===== config.mk =====
export PLATFORM = asap7
export DESIGN_NAME = io_responder
export DESIGN_NICKNAME = d
export VERILOG_FILES = /design/src/rtl/io_map_pkg.sv /design/src/rtl/sync_rise.sv /design/src/rtl/io_responder.sv
export SDC_FILE = /design/constraint.sdc
export NUM_CORES = 1
export LEC_CHECK = 0
export ABC_AREA = 1
export BUFFER_PORTS_ARGS = -buffer_cell BUFx2_ASAP7_75t_R
export CAP_MARGIN = 5
export CORE_MARGIN = 3
export CORE_UTILIZATION = 51
export CORNER = BC
export CTS_CLUSTER_SIZE = 10
export DETAILED_ROUTE_END_ITERATION = 10
export GPL_TIMING_DRIVEN = 0
export PLACE_DENSITY_LB_ADDON = 0.2
export REMOVE_ABC_BUFFERS = 1
export SYNTH_ARGS = -nofsm -noshare
export SYNTH_HDL_FRONTEND = slang
export SYNTH_SLANG_ARGS = --single-unit
export TNS_END_PERCENT = 20

===== constraint.sdc =====
# times in ps, capacitances in fF
create_clock -name clk -period 160 [get_ports clk]
set_input_delay 0 -clock clk [delete_from_list [all_inputs] [get_ports clk]]
set_output_delay 0 -clock clk [all_outputs]
set_load 2 [all_outputs]

===== src/rtl/io_map_pkg.sv =====
// IO bus address map and STATUS bit layout for the operator IO responder.
// Shared with CPU test programs and the PDU.
package io_map_pkg;

  localparam logic [7:0] IO_OUT    = 8'h00;
  localparam logic [7:0] IO_STATUS = 8'h04;
  localparam logic [7:0] IO_IN     = 8'h08;
  localparam logic [7:0] IO_CYCLE  = 8'h10;

  localparam int unsigned ST_IN_FULL  = 0;
  localparam int unsigned ST_OVERRUN  = 1;
  localparam int unsigned ST_OUT_BUSY = 2;
  localparam int unsigned ST_OUT_DROP = 3;

  typedef enum logic [2:0] {
    SEL_NONE,
    SEL_OUT,
    SEL_STATUS,
    SEL_IN,
    SEL_CYCLE
  } io_sel_e;

  // Exact match only, so misaligned or unmapped addresses fall to SEL_NONE.
  function automatic io_sel_e io_decode(input logic [7:0] addr);
    case (addr)
      IO_OUT:    return SEL_OUT;
      IO_STATUS: return SEL_STATUS;
      IO_IN:     return SEL_IN;
      IO_CYCLE:  return SEL_CYCLE;
      default:   return SEL_NONE;
    endcase
  endfunction

endpackage


===== src/rtl/sync_rise.sv =====
// Three-flop synchronizer with a single-cycle rising-edge pulse.
// Chain resets to 1 so a level held high through reset never reads as an edge.
module sync_rise (
  input  logic clk,
  input  logic rst,
  input  logic d,
  output logic pulse
);

  logic s1_q, s2_q, s3_q;

  always_ff @(posedge clk) begin
    if (rst) begin
      s1_q <= 1'b1;
      s2_q <= 1'b1;
      s3_q <= 1'b1;
    end else begin
      s1_q <= d;
      s2_q <= s1_q;
      s3_q <= s2_q;
    end
  end

  assign pulse = s2_q & ~s3_q;

endmodule


===== src/rtl/io_responder.sv =====
// Memory-mapped IO slave: operator input capture, LED output with display hold,
// and a free-running cycle counter on the CPU IO bus.
module io_responder
  import io_map_pkg::*;
#(
  parameter int unsigned HOLD = 4
) (
  input  logic        clk,
  input  logic        rst,
  input  logic        valid,
  input  logic [4:0]  in,
  input  logic [7:0]  io_addr,
  input  logic [31:0] io_dout,
  input  logic        io_we,
  output logic [31:0] io_din,
  output logic [4:0]  out0,
  output logic        ready,
  output logic [1:0]  check
);

  localparam int unsigned CW = (HOLD > 1) ? $clog2(HOLD) : 1;
  localparam logic [CW-1:0] HOLD_LOAD = CW'(HOLD - 1);

  logic [4:0]    out0_q, out0_d;
  logic [4:0]    in_data_q, in_data_d;
  logic          in_full_q, in_full_d;
  logic          overrun_q, overrun_d;
  logic          out_busy_q, out_busy_d;
  logic          out_drop_q, out_drop_d;
  logic [CW-1:0] hold_q, hold_d;
  logic [31:0]   cycle_q, cycle_d;

  logic    cap;
  io_sel_e sel;
  logic    clr_full, clr_ovr, clr_drop;

  sync_rise u_sync (
    .clk   (clk),
    .rst   (rst),
    .d     (valid),
    .pulse (cap)
  );

  assign sel      = io_decode(io_addr);
  assign clr_full = io_we && (sel == SEL_STATUS) && io_dout[ST_IN_FULL];
  assign clr_ovr  = io_we && (sel == SEL_STATUS) && io_dout[ST_OVERRUN];
  assign clr_drop = io_we && (sel == SEL_STATUS) && io_dout[ST_OUT_DROP];

  always_comb begin
    out0_d     = out0_q;
    in_data_d  = in_data_q;
    in_full_d  = in_full_q;
    overrun_d  = overrun_q;
    out_busy_d = out_busy_q;
    out_drop_d = out_drop_q;
    hold_d     = hold_q;

    // Clears are applied first so a same-cycle capture or overrun overrides them.
    if (clr_full) in_full_d  = 1'b0;
    if (clr_ovr)  overrun_d  = 1'b0;
    if (clr_drop) out_drop_d = 1'b0;

    if (cap) begin
      if (!in_full_q || clr_full) begin
        in_data_d = in;
        in_full_d = 1'b1;
      end else begin
        overrun_d = 1'b1;
      end
    end

    if (out_busy_q) begin
      if (hold_q == '0) out_busy_d = 1'b0;
      else              hold_d     = hold_q - CW'(1);
    end

    if (io_we && (sel == SEL_OUT)) begin
      if (out_busy_q) begin
        out_drop_d = 1'b1;
      end else begin
        out0_d     = io_dout[4:0];
        out_busy_d = 1'b1;
        hold_d     = HOLD_LOAD;
      end
    end

    cycle_d = (io_we && (sel == SEL_CYCLE)) ? io_dout : cycle_q + 32'd1;
  end

  always_ff @(posedge clk) begin
    if (rst) begin
      out0_q     <= '0;
      in_data_q  <= '0;
      in_full_q  <= 1'b0;
      overrun_q  <= 1'b0;
      out_busy_q <= 1'b0;
      out_drop_q <= 1'b0;
      hold_q     <= '0;
      cycle_q    <= '0;
    end else begin
      out0_q     <= out0_d;
      in_data_q  <= in_data_d;
      in_full_q  <= in_full_d;
      overrun_q  <= overrun_d;
      out_busy_q <= out_busy_d;
      out_drop_q <= out_drop_d;
      hold_q     <= hold_d;
      cycle_q    <= cycle_d;
    end
  end

  always_comb begin
    io_din = '0;
    case (sel)
      SEL_OUT:    io_din = {27'b0, out0_q};
      SEL_STATUS: io_din = {28'b0, out_drop_q, out_busy_q, overrun_q, in_full_q};
      SEL_IN:     io_din = {27'b0, in_data_q};
      SEL_CYCLE:  io_din = cycle_q;
      default:    io_din = '0;
    endcase
  end

  assign out0  = out0_q;
  assign ready = ~in_full_q;
  assign check = {overrun_q, out_busy_q};

endmodule

## Yosys cells after proc, flatten, opt, wreduce, memory -nomap -nowiden

Index checks and enable logic that the tools add are counted.

- Add/subtract/negate cells: 2
- Equal/unequal tests: 7
- Multiplexer cells: 20
- Bitwise operators: 4
- Reduce and logical (&&, ||, !) cells: 12

Operators with widths:

| kind | count |
|---|---|
| $pmux 32 s4 | 1 |
| $add 32x1->32 const B | 1 |
| $mux 32 | 1 |
| $mux 1 | 13 |
| $pmux 3 s4 | 1 |
| $eq 8x3->1 const B | 1 |
| $eq 8x4->1 const B | 1 |
| $eq 8x5->1 const B | 1 |
| $logic_not 8->1 | 1 |
| $mux 2 | 4 |
| $eq 3x2->1 const B | 2 |
| $logic_and 1x1->1 | 6 |
| $reduce_and 2->1 | 2 |
| $eq 3x1->1 const B | 1 |
| $eq 3x3->1 const B | 1 |
| $not 1->1 | 3 |
| $logic_not 2->1 | 1 |
| $sub 2x1->2 const B | 1 |
| $and 1x1->1 | 1 |
| $logic_not 1->1 | 1 |
| $logic_or 1x1->1 | 1 |

- Bits in registers: 51
- Output and inout bits: 40
- Logic and storage cells: 56

## Logic depth before layout (Yosys ltp)

Gate-level depths: netlist of run 1.

- Depth after elaboration: 8
- Mapped depth: 8
- Mapped depth without buffers: 8

## Hierarchy

A second synthesis of run 1 with hierarchy kept.

- Cell total of the unflattened synthesis: 458
- Area, all modules: 53.377 µm²

By module, submodules not included:

| module | times used | cells an instance | area each (µm²) | sequential area each (µm²) |
|---|---|---|---|---|
| io_responder | 1 | 448 | 51.803 | 13.997 |
| sync_rise | 1 | 10 | 1.575 | 0.875 |

## Least setup slack after synthesis of run 1

Ideal clock, no wire load.

- Path type: register -> register
- Start: register cycle_q[0]
- End: register cycle_q[18]
- Setup time: 14.7 ps
- Arrival: 168.1 ps
- Data required time: 145.3 ps
- Path slack: -22.8 ps
- Stages on the path, launching flop included: 7
- Clock period less this slack: 182.8 ps
- Cell sequence: DFFHQNx1 NOR2x2 NAND2x2 NOR2x2 NAND3x1 XOR2x2 AOI21x1

- Word-level cells in the longest chain between the ends: 2

RTL lines:

| what | RTL line | text |
|---|---|---|
| start, declared | io_responder.sv:31 | `logic [31:0] cycle_q, cycle_d;` |
| start signal, assigned | io_responder.sv:108 | `cycle_q <= cycle_d;` |
| $add 32x1->32 | io_responder.sv:87 | `cycle_d = (io_we && (sel == SEL_CYCLE)) ? io_dout : cycle_q + 32'd1;` |
| $mux 32 | io_responder.sv:87 |  |

Every way passes these cells.
A chain may end at the register's enable or synchronous reset.

## Final worst setup path of run 1

- Start: register cycle_q[14]
- End: register cycle_q[23]

Same word-level chain as after synthesis.

==> results of run 1 <==
## Yosys cell counts (6+ instances only)
master / n
XOR2x2: 16
OA21x2: 15
INVx1: 69
BUFx2: 11
AND2x2: 38
NOR2x1: 56
OAI21x1: 49
NAND3x1: 10
DFFHQNx1: 51
AOI21x1: 43
NAND2x1: 55
NOR2x2: 6
## area by class of cell
type / count / area (sq um)
Multi-Input combinational cell: 319 / 35.1
Sequential cell: 51 / 14.9
Fill cell: 493 / 24.1
Tap cell: 72 / 2.10
Clock inverter: 1 / 0.117
Timing Repair Buffer: 239 / 18.6
Clock buffer: 6 / 0.481
Inverter: 70 / 3.21
## through the flow
stage / cell area (sq um) / utilization, %
2_1_floorplan: 51.7 / -
3_3_place_gp: 60.3 / 61.1
3_5_place_dp: 60.8 / 61.6
4_1_cts: 73.4 / 74.3
5_1_grt: 74.6 / 75.6
6_report: 74.6 / 75.6
## repair_timing
action / in CTS / in global routing
pin swaps: 21 / 7
setup endpoints to repair: 34 / 42
hold buffers: 122 / 0
hold endpoints to repair: 46 / 0
setup buffers: 17 / 10
gates resized for setup: 20 / 11
gates cloned: 3 / 0
## worst paths after layout
check | slack (ps) | cells after the start | end | startpoint
setup / recovery | -25 | 8 | cycle_q[23] | cycle_q[14]
hold / removal | 1 | 5 | u_sync.s1_q | valid
setup reg to reg | -25 | 8 | cycle_q[23] | cycle_q[14]
hold reg to reg | 34 | 1 | u_sync.s3_q | u_sync.s2_q
## power by group through the flow
stage | combinational, mW | clock, mW | sequential, mW
6_report | 0.170 | 0.227 | 0.490
5_1_grt | 0.177 | 0.241 | 0.491
4_1_cts | 0.167 | 0.230 | 0.490
3_5_place_dp | 0.0977 | 0 | 0.510
3_3_place_gp | 0.104 | 0 | 0.509
2_1_floorplan | 0.0580 | 0 | 0.509
## state kept, by name, indices dropped and copies added (netlist names)
| register | flops |
|---|---|
| cycle_q | 32 |
| hold_q | 2 |
| in_data_q | 5 |
| in_full_q | 1 |
| out0 | 5 |
| out_busy_q | 1 |
| out_drop_q | 1 |
| overrun_q | 1 |
| u_sync.s1_q | 1 |
| u_sync.s2_q | 1 |
| u_sync.s3_q | 1 |
## layer usage
layer  track usage [%]  up-vias  share of wire, %
M6                   0        0                 0
M5                2.57        0               5.9
M1                   -     1879                 -
M7                   0        -                 0
M2                12.9     2411                36
M4                2.92       59                11
M3                12.8      236                47
## logic make-up (layout without fill, tap and decap cells)
kind of cell,after synthesis,count (layout),synth area share [%]
AOI/OAI and AO/OA,118,118,25.8
xor gates and xnor gates,17,17,5.15
buffers and inverters,86,316,8.15
DFF,51,51,28.1
and+or+nand+nor,181,184,32.8
## critical path, delay by kind of cell (launching register included)
| kind | cells | cell delay, ps |
|---|---|---|
| flops | 1 | 53 |
| compound gates | 1 | 8 |
| buf+inv | 1 | 10 |
| xor+xnor | 1 | 24 |
| simple gates | 5 | 73 |
==> flow_metrics.tcl, run 1 <==
set metrics [dict create \
    slew_headroom_pct 63.3 \
    maxCapViolCount 0 \
    start_kind "flip-flop" \
    p_per_area_nw_per_um2 11900 \
    power.share.sequential_pct 55.2 \
    initial_utilization_pct 53.7 \
    fin_crit_sh_pct 116 \
    drt-m2-wl_um 514 \
    htree_num_levels 2 \
    grt_max_degree 37 \
    via_count 4585 \
    cts_tree "built" \
    synth_top_area_share_pct 28.1 \
    cts_num_sinks 51 \
    clock_path_buffers 2 \
    die_w_um 16.2 \
    die_h_um 16.2 \
    internal-power_mw 0.646 \
    fin_ws_ps -24.8 \
    setup_viol 29 \
    clock_latency_ps 44 \
    worstPathArrival_ps 216 \
    leakage_nw 48.2 \
    syn_area_per_cell_sq_um 0.117 \
    rsz0062_at_grt "true" \
    p_switching_mw 0.242 \
    first_iter_violations 92 \
    path_cells "NOR2x1, NAND2x1, NOR2x1, NAND2x2, INVx2, NAND2x1, XOR2x2, AOI21x1" \
    synthCells 453 \
    pin_count 89 \
    async_flop_share_pct 0 \
    final_hold_viol_count 0 \
    dominantRegCellSynth "DFFHQNx1" \
    grt_pass1_wl_mm 2.19 \
    total_power_mw 0.888 \
    grt-ovfl-total 0 \
    clk_pin_slew_ps 36 \
    dpl.hpwl_um 981 \
    synthTopCellsByArea "DFFHQNx1 28%, OAI21x1 11%, AOI21x1 9.5%, NOR2x1 9.2%, NAND2x1 9.1%" \
    synth_cell_types 24 \
    yosys_warnings 1 \
    first_pass_iters 2 \
    insertedDiodeCount 0 \
    placed_cells 599 \
    violations "setup timing" \
    finalNetCount 735 \
    critPathSlowestCell "DFFHQNx1" \
    place_congestion 0.547 \
    finalCriticalPeriod_ps 185 \
    synth-seq-area-share_pct 28.1 \
    drive_above_1_share_pct 52.2 \
    worst_slew_pin_slew_ps 117 \
    wl_mm 1.42 \
    combPwrFrac_pct 19.2 \
    clock_power_share_pct 25.6 \
    track_usage_pct 6.41 \
    wl_m3_um 671 \
    root_buffer "BUFx2" \
    routedWlPerCell_um 1.88 \
    core-area_sq_um 98.7 \
    hold_slack_ps 0.973 \
    status "complete, but fails checks" \
    drc 0 \
    die-area_sq_um 262 \
    yosys_register_bits 51 \
    port-buffer-count 88 \
    max_stage_delay_ps 53 \
    place_ws_ps -116 \
    worst_ep_required_time_ps 191 \
    ir_drop_uv 4860 \
    antenna_left 0 \
    finalSetupTns_ps -422 \
    cts_buffers 5 \
    syn_to_final_growth_pct 40.8 \
    finalNonFillerCells 758 \
    max_freq_ghz 5.41 \
    hold_class "input pin to flip-flop" \
    swShare_pct 27.2 \
    rows 36 \
    yosysTopAreaCell "DFFHQNx1" \
    wl_m4_um 154 \
    routed_via_density 6.05 \
    first_global_vias 4506 \
    layout_commonest_cell "BUFx2" \
    finalMaxSlewViolations 0 \
    syn-cell-area_sq_um 53.0 \
    mostFrequentLayoutCells "214 x BUFx2, 62 x INVx1, 55 x NOR2x1, 51 x NAND2x1, 49 x OAI21x1" \
    crit_type "flip-flop to flip-flop" \
    finClkSkew_ps 5.19 \
    end_kind "flip-flop" \
    cp_max_fo 3 \
]
(Power assumes the default switching activity.)
==> run 2, diff against run 1 <==
ABC_AREA = default   (was 1)
CORE_UTILIZATION = 54   (was 51)
clock period = 190 ps   (was 160 ps; I/O delays follow)
==> run 2 against run 1 <==
Synthesized cell count down 20%. Final cell count is 19% lower. Cell area fell by 19%. Maximum frequency fell by 16%. Non-clock buffer count shrank 29. Critical endpoint is now cycle_q[19]. First-iteration DRC count increased by 63%. Via count decreased by 6.8%. Critical path type unchanged. Sequential power down 16%. Setup slack worse by 4.7 ps. Die area fell by 14%. Combinational power is 29% lower. Total power shrank 16%. The flow still finishes with violations (setup timing).
==> flow_metrics.tcl, run 2 <==
set metrics [dict create \
    die-area_sq_um 227 \
    place_congestion 0.551 \
    finalMaxSlewViolations 0 \
    drc 0 \
    hold_class "input pin to flip-flop" \
    grt_pass1_wl_mm 1.94 \
    power.share.sequential_pct 55.0 \
    grt-ovfl-total 0 \
    final_core_util_pct 77.9 \
    yosys_warnings 1 \
    largest_reg_flops 32 \
    cts_buffers 5 \
    ir_drop_uv 4440 \
    hold_slack_ps 0.498 \
    first_global_vias 3893 \
    synth_top_area_share_pct 33.6 \
    antenna_left 0 \
    clock_path_buffers 2 \
    syn_area_per_cell_sq_um 0.123 \
    maxCapViolCount 0 \
    cp_max_fo 6 \
    yosys_register_bits 51 \
    crit_type "flip-flop to flip-flop" \
    max_stage_delay_ps 43 \
    routedWlPerCell_um 2.13 \
    first_iter_violations 150 \
    track_usage_pct 6.57 \
    synthTopCellsByArea "DFFHQNx1 34%, NOR2x1 7.9%, NAND2x1 5.1%, OR3x1 4.5%, OA211x2 4.5%" \
    port-buffer-count 88 \
    first_pass_iters 4 \
    rsz0062_at_grt "true" \
    end_kind "flip-flop" \
    final_hold_viol_count 0 \
    clock_power_share_pct 28.9 \
    setup_viol 22 \
    root_buffer "BUFx2" \
    finalCriticalPeriod_ps 220 \
    drt-m2-wl_um 428 \
    grt_max_degree 45 \
    design_area_sq_um 60.7 \
    mostFrequentLayoutCells "195 x BUFx2, 48 x DFFHQNx1, 38 x NOR2x1, 27 x INVx1, 26 x NAND2x1" \
    leakage_nw 39.6 \
    syn-cell-area_sq_um 44.3 \
    num-fill-cells 370 \
    die_w_um 15.1 \
    p_per_area_nw_per_um2 12300 \
    max_freq_ghz 4.55 \
    synthCells 361 \
    path_cells "OR5x2, OR4x2, BUFx6f, OR3x1, XOR2x2, OA21x2" \
    htree_num_levels 2 \
    status "complete, but fails checks" \
    clk_pin_slew_ps 34 \
    synth-seq-area-share_pct 33.6 \
    routed_via_density 6.95 \
    die_h_um 15.1 \
    fin_crit_sh_pct 116 \
    finalNetCount 600 \
    async_flop_share_pct 0 \
    yosysTopAreaCell "DFFHQNx1" \
    cts_num_sinks 51 \
    start_kind "flip-flop" \
    initial_utilization_pct 56.8 \
    dpl.hpwl_um 866 \
    dominantRegCellSynth "DFFHQNx1" \
    internal-power_mw 0.566 \
    synth_top_cells_by_count "51 x DFFHQNx1, 40 x NOR2x1, 27 x INVx1, 26 x NAND2x1, 24 x BUFx2" \
    clock_latency_ps 43 \
    combPwrFrac_pct 16.1 \
    worstPathArrival_ps 254 \
    pin_count 89 \
    drive_above_1_share_pct 54.4 \
    synth_cell_types 33 \
    slew_headroom_pct 30.4 \
    p_switching_mw 0.184 \
    synth_most_common_cell "DFFHQNx1" \
    violations "setup timing" \
    cts_tree "built" \
    wl_m3_um 603 \
    largest-register "cycle_q" \
    via_count 4274 \
    critPathSlowestCell "DFFHQNx1" \
    fin_ws_ps -29.5 \
    worst_ep_required_time_ps 224 \
    wl_m4_um 213 \
    placed_area_sq_um 50.5 \
    syn_to_final_growth_pct 37.1 \
    finClkSkew_ps 4.22 \
    insertedDiodeCount 0 \
    rows 32 \
    core-area_sq_um 77.9 \
    layout_commonest_cell "BUFx2" \
    wl_mm 1.31 \
    swShare_pct 24.5 \
    worst_slew_pin_slew_ps 223 \
]
==> run 2: cell count changes in the layout (fill, tap and decap cells not counted), sizes merged, moves of 10 or more <==
cell   delta
AO21     +12
OR3      +23
OA211    +17
INV      -44
NAND3    -10
XOR2     -12
OAI21    -35
AOI21    -34
AND3     +14
NOR2     -22
AND2     -21
OR4      +12
BUF      -28
NAND2    -37
==> run 2: cell families after synthesis <==
kind of cell              synth area share, %
and+or+nand+nor                          32.3
AOI/OAI and AO/OA                        25.0
buffers and inverters                    7.34
xor gates and xnor gates                 1.81
DFF                                      33.6
==> run 2: routing by layer <==
metal | up-vias | global-route usage [%]
M7 | - | 0
M6 | 0 | 0
M5 | 2 | 2.10
M4 | 60 | 3.98
M3 | 363 | 12.8
M2 | 2197 | 13.1
M1 | 1652 | -
==> run 2: final timing paths <==
| kind | startpoint | endpoint | slack (ps) | cells past startpoint |
|---|---|---|---|---|
| max | cycle_q[3] | cycle_q[19] | -30 | 6 |
| max reg2reg | cycle_q[3] | cycle_q[19] | -30 | 6 |
| min reg2reg | u_sync.s1_q | u_sync.s2_q | 32 | 1 |
| min | io_we | cycle_q[8] | 0.5 | 4 |
==> run 2: through the flow <==
step	setup WS [ps]	power (mW)	setup TNS (ps)	cells
floorplan	-70.8	0.464	-1043	334
global placement	-89.9	0.500	-2647	486
detailed placement	-92.2	0.500	-2698	486
CTS	-31.6	0.744	-494	602
global route	-32.0	0.764	-516	615
finish	-29.5	0.749	-453	615
==> run 2: worst max-delay path, delay by kind of cell, from the launching register on <==
family          cells  cell delay [ps]
compound gates      1               15
simple gates        3              107
buf+inv             1               19
xor+xnor            1               25
flops               1               43
==> run 2: repair_timing <==
item,4_1_cts,5_1_grt
hold buffers,101,5
endpoints found under the setup margin,56,30
endpoints found under the hold margin,49,5
pin swaps,14,13
setup buffers,8,8
resized for setup,13,2
==> run 2: cell type report <==
type / instances / area (sq um) / area share, %
Sequential cell: 51 / 14.9 / 24.6
Inverter: 27 / 1.18 / 1.95
Clock buffer: 7 / 0.714 / 1.18
Tap cell: 64 / 1.87 / 3.07
Multi-Input combinational cell: 256 / 26.4 / 43.4
Timing Repair Buffer: 210 / 15.7 / 25.8
==> run 2: power groups by stage <==
stage          clock [mW]  combinational [mW]  sequential [mW]
3_3_place_gp            0              0.0695            0.430
2_1_floorplan           0              0.0344            0.430
4_1_cts             0.216               0.116            0.412
5_1_grt             0.226               0.125            0.413
6_report            0.217               0.120            0.412
3_5_place_dp            0              0.0702            0.430
==> run 3, diff against run 2 <==
clock period = 245 ps   (was 190 ps; I/O delays follow)
==> run 3 against run 2 <==
The flow now finishes without violations. Critical path depth stayed put. Via count decreased by 3.2%. Non-clock buffer count down 8.
==> flow_metrics.tcl, run 3 (synthesized netlist as in run 2, its figures left out) <==
set metrics [dict create \
    status "finished clean" \
    routed_via_density 6.82 \
    grt-ovfl-total 0 \
    drt-m2-wl_um 423 \
    routedWlPerCell_um 2.09 \
    grt_pass1_wl_mm 1.92 \
    hold_class "input pin to flip-flop" \
    cts_tree "built" \
    finalNetCount 592 \
    drive_above_1_share_pct 52.7 \
    cp.depth 6 \
    cp_top_family "simple AND/OR/NAND/NOR gates" \
    setup_viol 0 \
    leakage_nw 37.9 \
    worst_slew_pin_slew_ps 235 \
    first_iter_violations 128 \
    finalMaxSlewViolations 0 \
    swShare_pct 24.4 \
    fin_crit_sh_pct 99.3 \
    num-fill-cells 401 \
    slew_headroom_pct 26.5 \
    first_pass_iters 4 \
    clock_power_share_pct 29.0 \
    wl_m4_um 197 \
    die-area_sq_um 227 \
    p_per_area_nw_per_um2 9660 \
    antenna_left 0 \
    max_stage_delay_ps 52 \
    p_switching_mw 0.141 \
    worstPathArrival_ps 287 \
    clk_pin_slew_ps 36 \
    crit_type "flip-flop to flip-flop" \
    die_w_um 15.1 \
    root_buffer "BUFx2" \
    via_count 4137 \
    clock_latency_ps 43 \
    critPathSlowestCell "OR5x2" \
    initial_utilization_pct 56.8 \
    cp_max_fo 8 \
    wl_m3_um 581 \
    max_freq_ghz 4.11 \
    worst_ep_required_time_ps 289 \
    clock_path_buffers 2 \
    internal-power_mw 0.436 \
    insertedDiodeCount 0 \
    port-buffer-count 88 \
    place_congestion 0.551 \
    min_path_cells 4 \
    largest_reg_flops 32 \
    htree_num_levels 2 \
    track_usage_pct 6.48 \
    syn_to_final_growth_pct 34.8 \
    finalCriticalPeriod_ps 243 \
    pin_count 89 \
    grt_max_degree 45 \
    end_kind "flip-flop" \
    maxCapViolCount 0 \
    dpl.hpwl_um 866 \
    finClkSkew_ps 4.48 \
    path_cells "OR5x2, OR4x2, OR3x2, AND2x2, AO32x1, BUFx2" \
    r2r_cells 6 \
    cts_buffers 5 \
    largest-register "cycle_q" \
    final_core_util_pct 76.6 \
    drc 0 \
    core-area_sq_um 77.9 \
    ir_drop_uv 3540 \
    rows 32 \
    wl_mm 1.27 \
    cts_num_sinks 51 \
    power.share.sequential_pct 55.8 \
    combPwrFrac_pct 15.2 \
    rsz0062_at_grt "true" \
    total_power_mw 0.577 \
    first_global_vias 3858 \
    die_h_um 15.1 \
    mostFrequentLayoutCells "204 x BUFx2, 50 x DFFHQNx1, 40 x NOR2x1, 27 x INVx1, 26 x NAND2x1" \
    start_kind "flip-flop" \
    layout_commonest_cell "BUFx2" \
    critical_path_buf_inv_count 1 \
    finalSetupTns_ps 0 \
    final_hold_viol_count 0 \
]
run 3: worst min-delay path, delay by kind of cell:
family,cells,cell delay [ps]
compound gates,1,22
buf+inv,3,37
run 3: path summary, 6_finish.rpt:
path                    start  slack, ps     endpoint
setup / recovery   cycle_q[3]          2  cycle_q[26]
hold / removal     io_dout[3]          2      out0[3]
setup reg to reg   cycle_q[3]          2  cycle_q[26]
hold reg to reg   u_sync.s1_q         32  u_sync.s2_q
run 3: timing repair:
item,CTS,global route
hold buffers,101,10
endpoints found under the hold margin,49,15
endpoints found under the setup margin,17,8
resized for setup,4,1
setup buffers,3,0
cloned,0,0
pin swaps,1,2
run 3: power groups by stage:
stage          clock [mW]  combinational, mW  sequential (mW)
2_1_floorplan           0             0.0267            0.333
3_3_place_gp            0             0.0539            0.334
3_5_place_dp            0             0.0544            0.334
4_1_cts             0.167             0.0824            0.322
5_1_grt             0.175             0.0912            0.322
6_report            0.167             0.0876            0.322
run 3: layer usage:
metal  vias to the layer above  track usage (%)  part of all wire [%]
M4                          64             3.97                    16
M2                        2141             13.1                    33
M7                           -                0                     0
M5                           0             2.12                   5.0
M6                           0                0                     0
M1                        1636                -                     -
M3                         296             12.4                    46
run 3: area by class of cell:
cell class              instances  area (sq um)  area share [%]
repair buffers                202          14.8            24.8
inverters                      27          1.18            1.98
multi-input cells             256          26.2            43.9
clock buffers                   7         0.714            1.20
well taps                      64          1.87            3.13
flip-flops and latches         51          14.9            24.9
run 3: through the flow:
step / instances / setup slack (ps) / instance area [sq um] / hold slack (ps)
2_1_floorplan: 334 / -15.8 / 42.2 / -5.27
3_3_place_gp: 486 / -34.9 / 50.5 / 16.2
3_5_place_dp: 486 / -37.2 / 50.5 / 16.2
4_1_cts: 597 / 0.178 / 59.0 / -16.7
5_1_grt: 607 / -2.33 / 59.7 / 0.193
6_report: 607 / 1.81 / 59.7 / 1.68
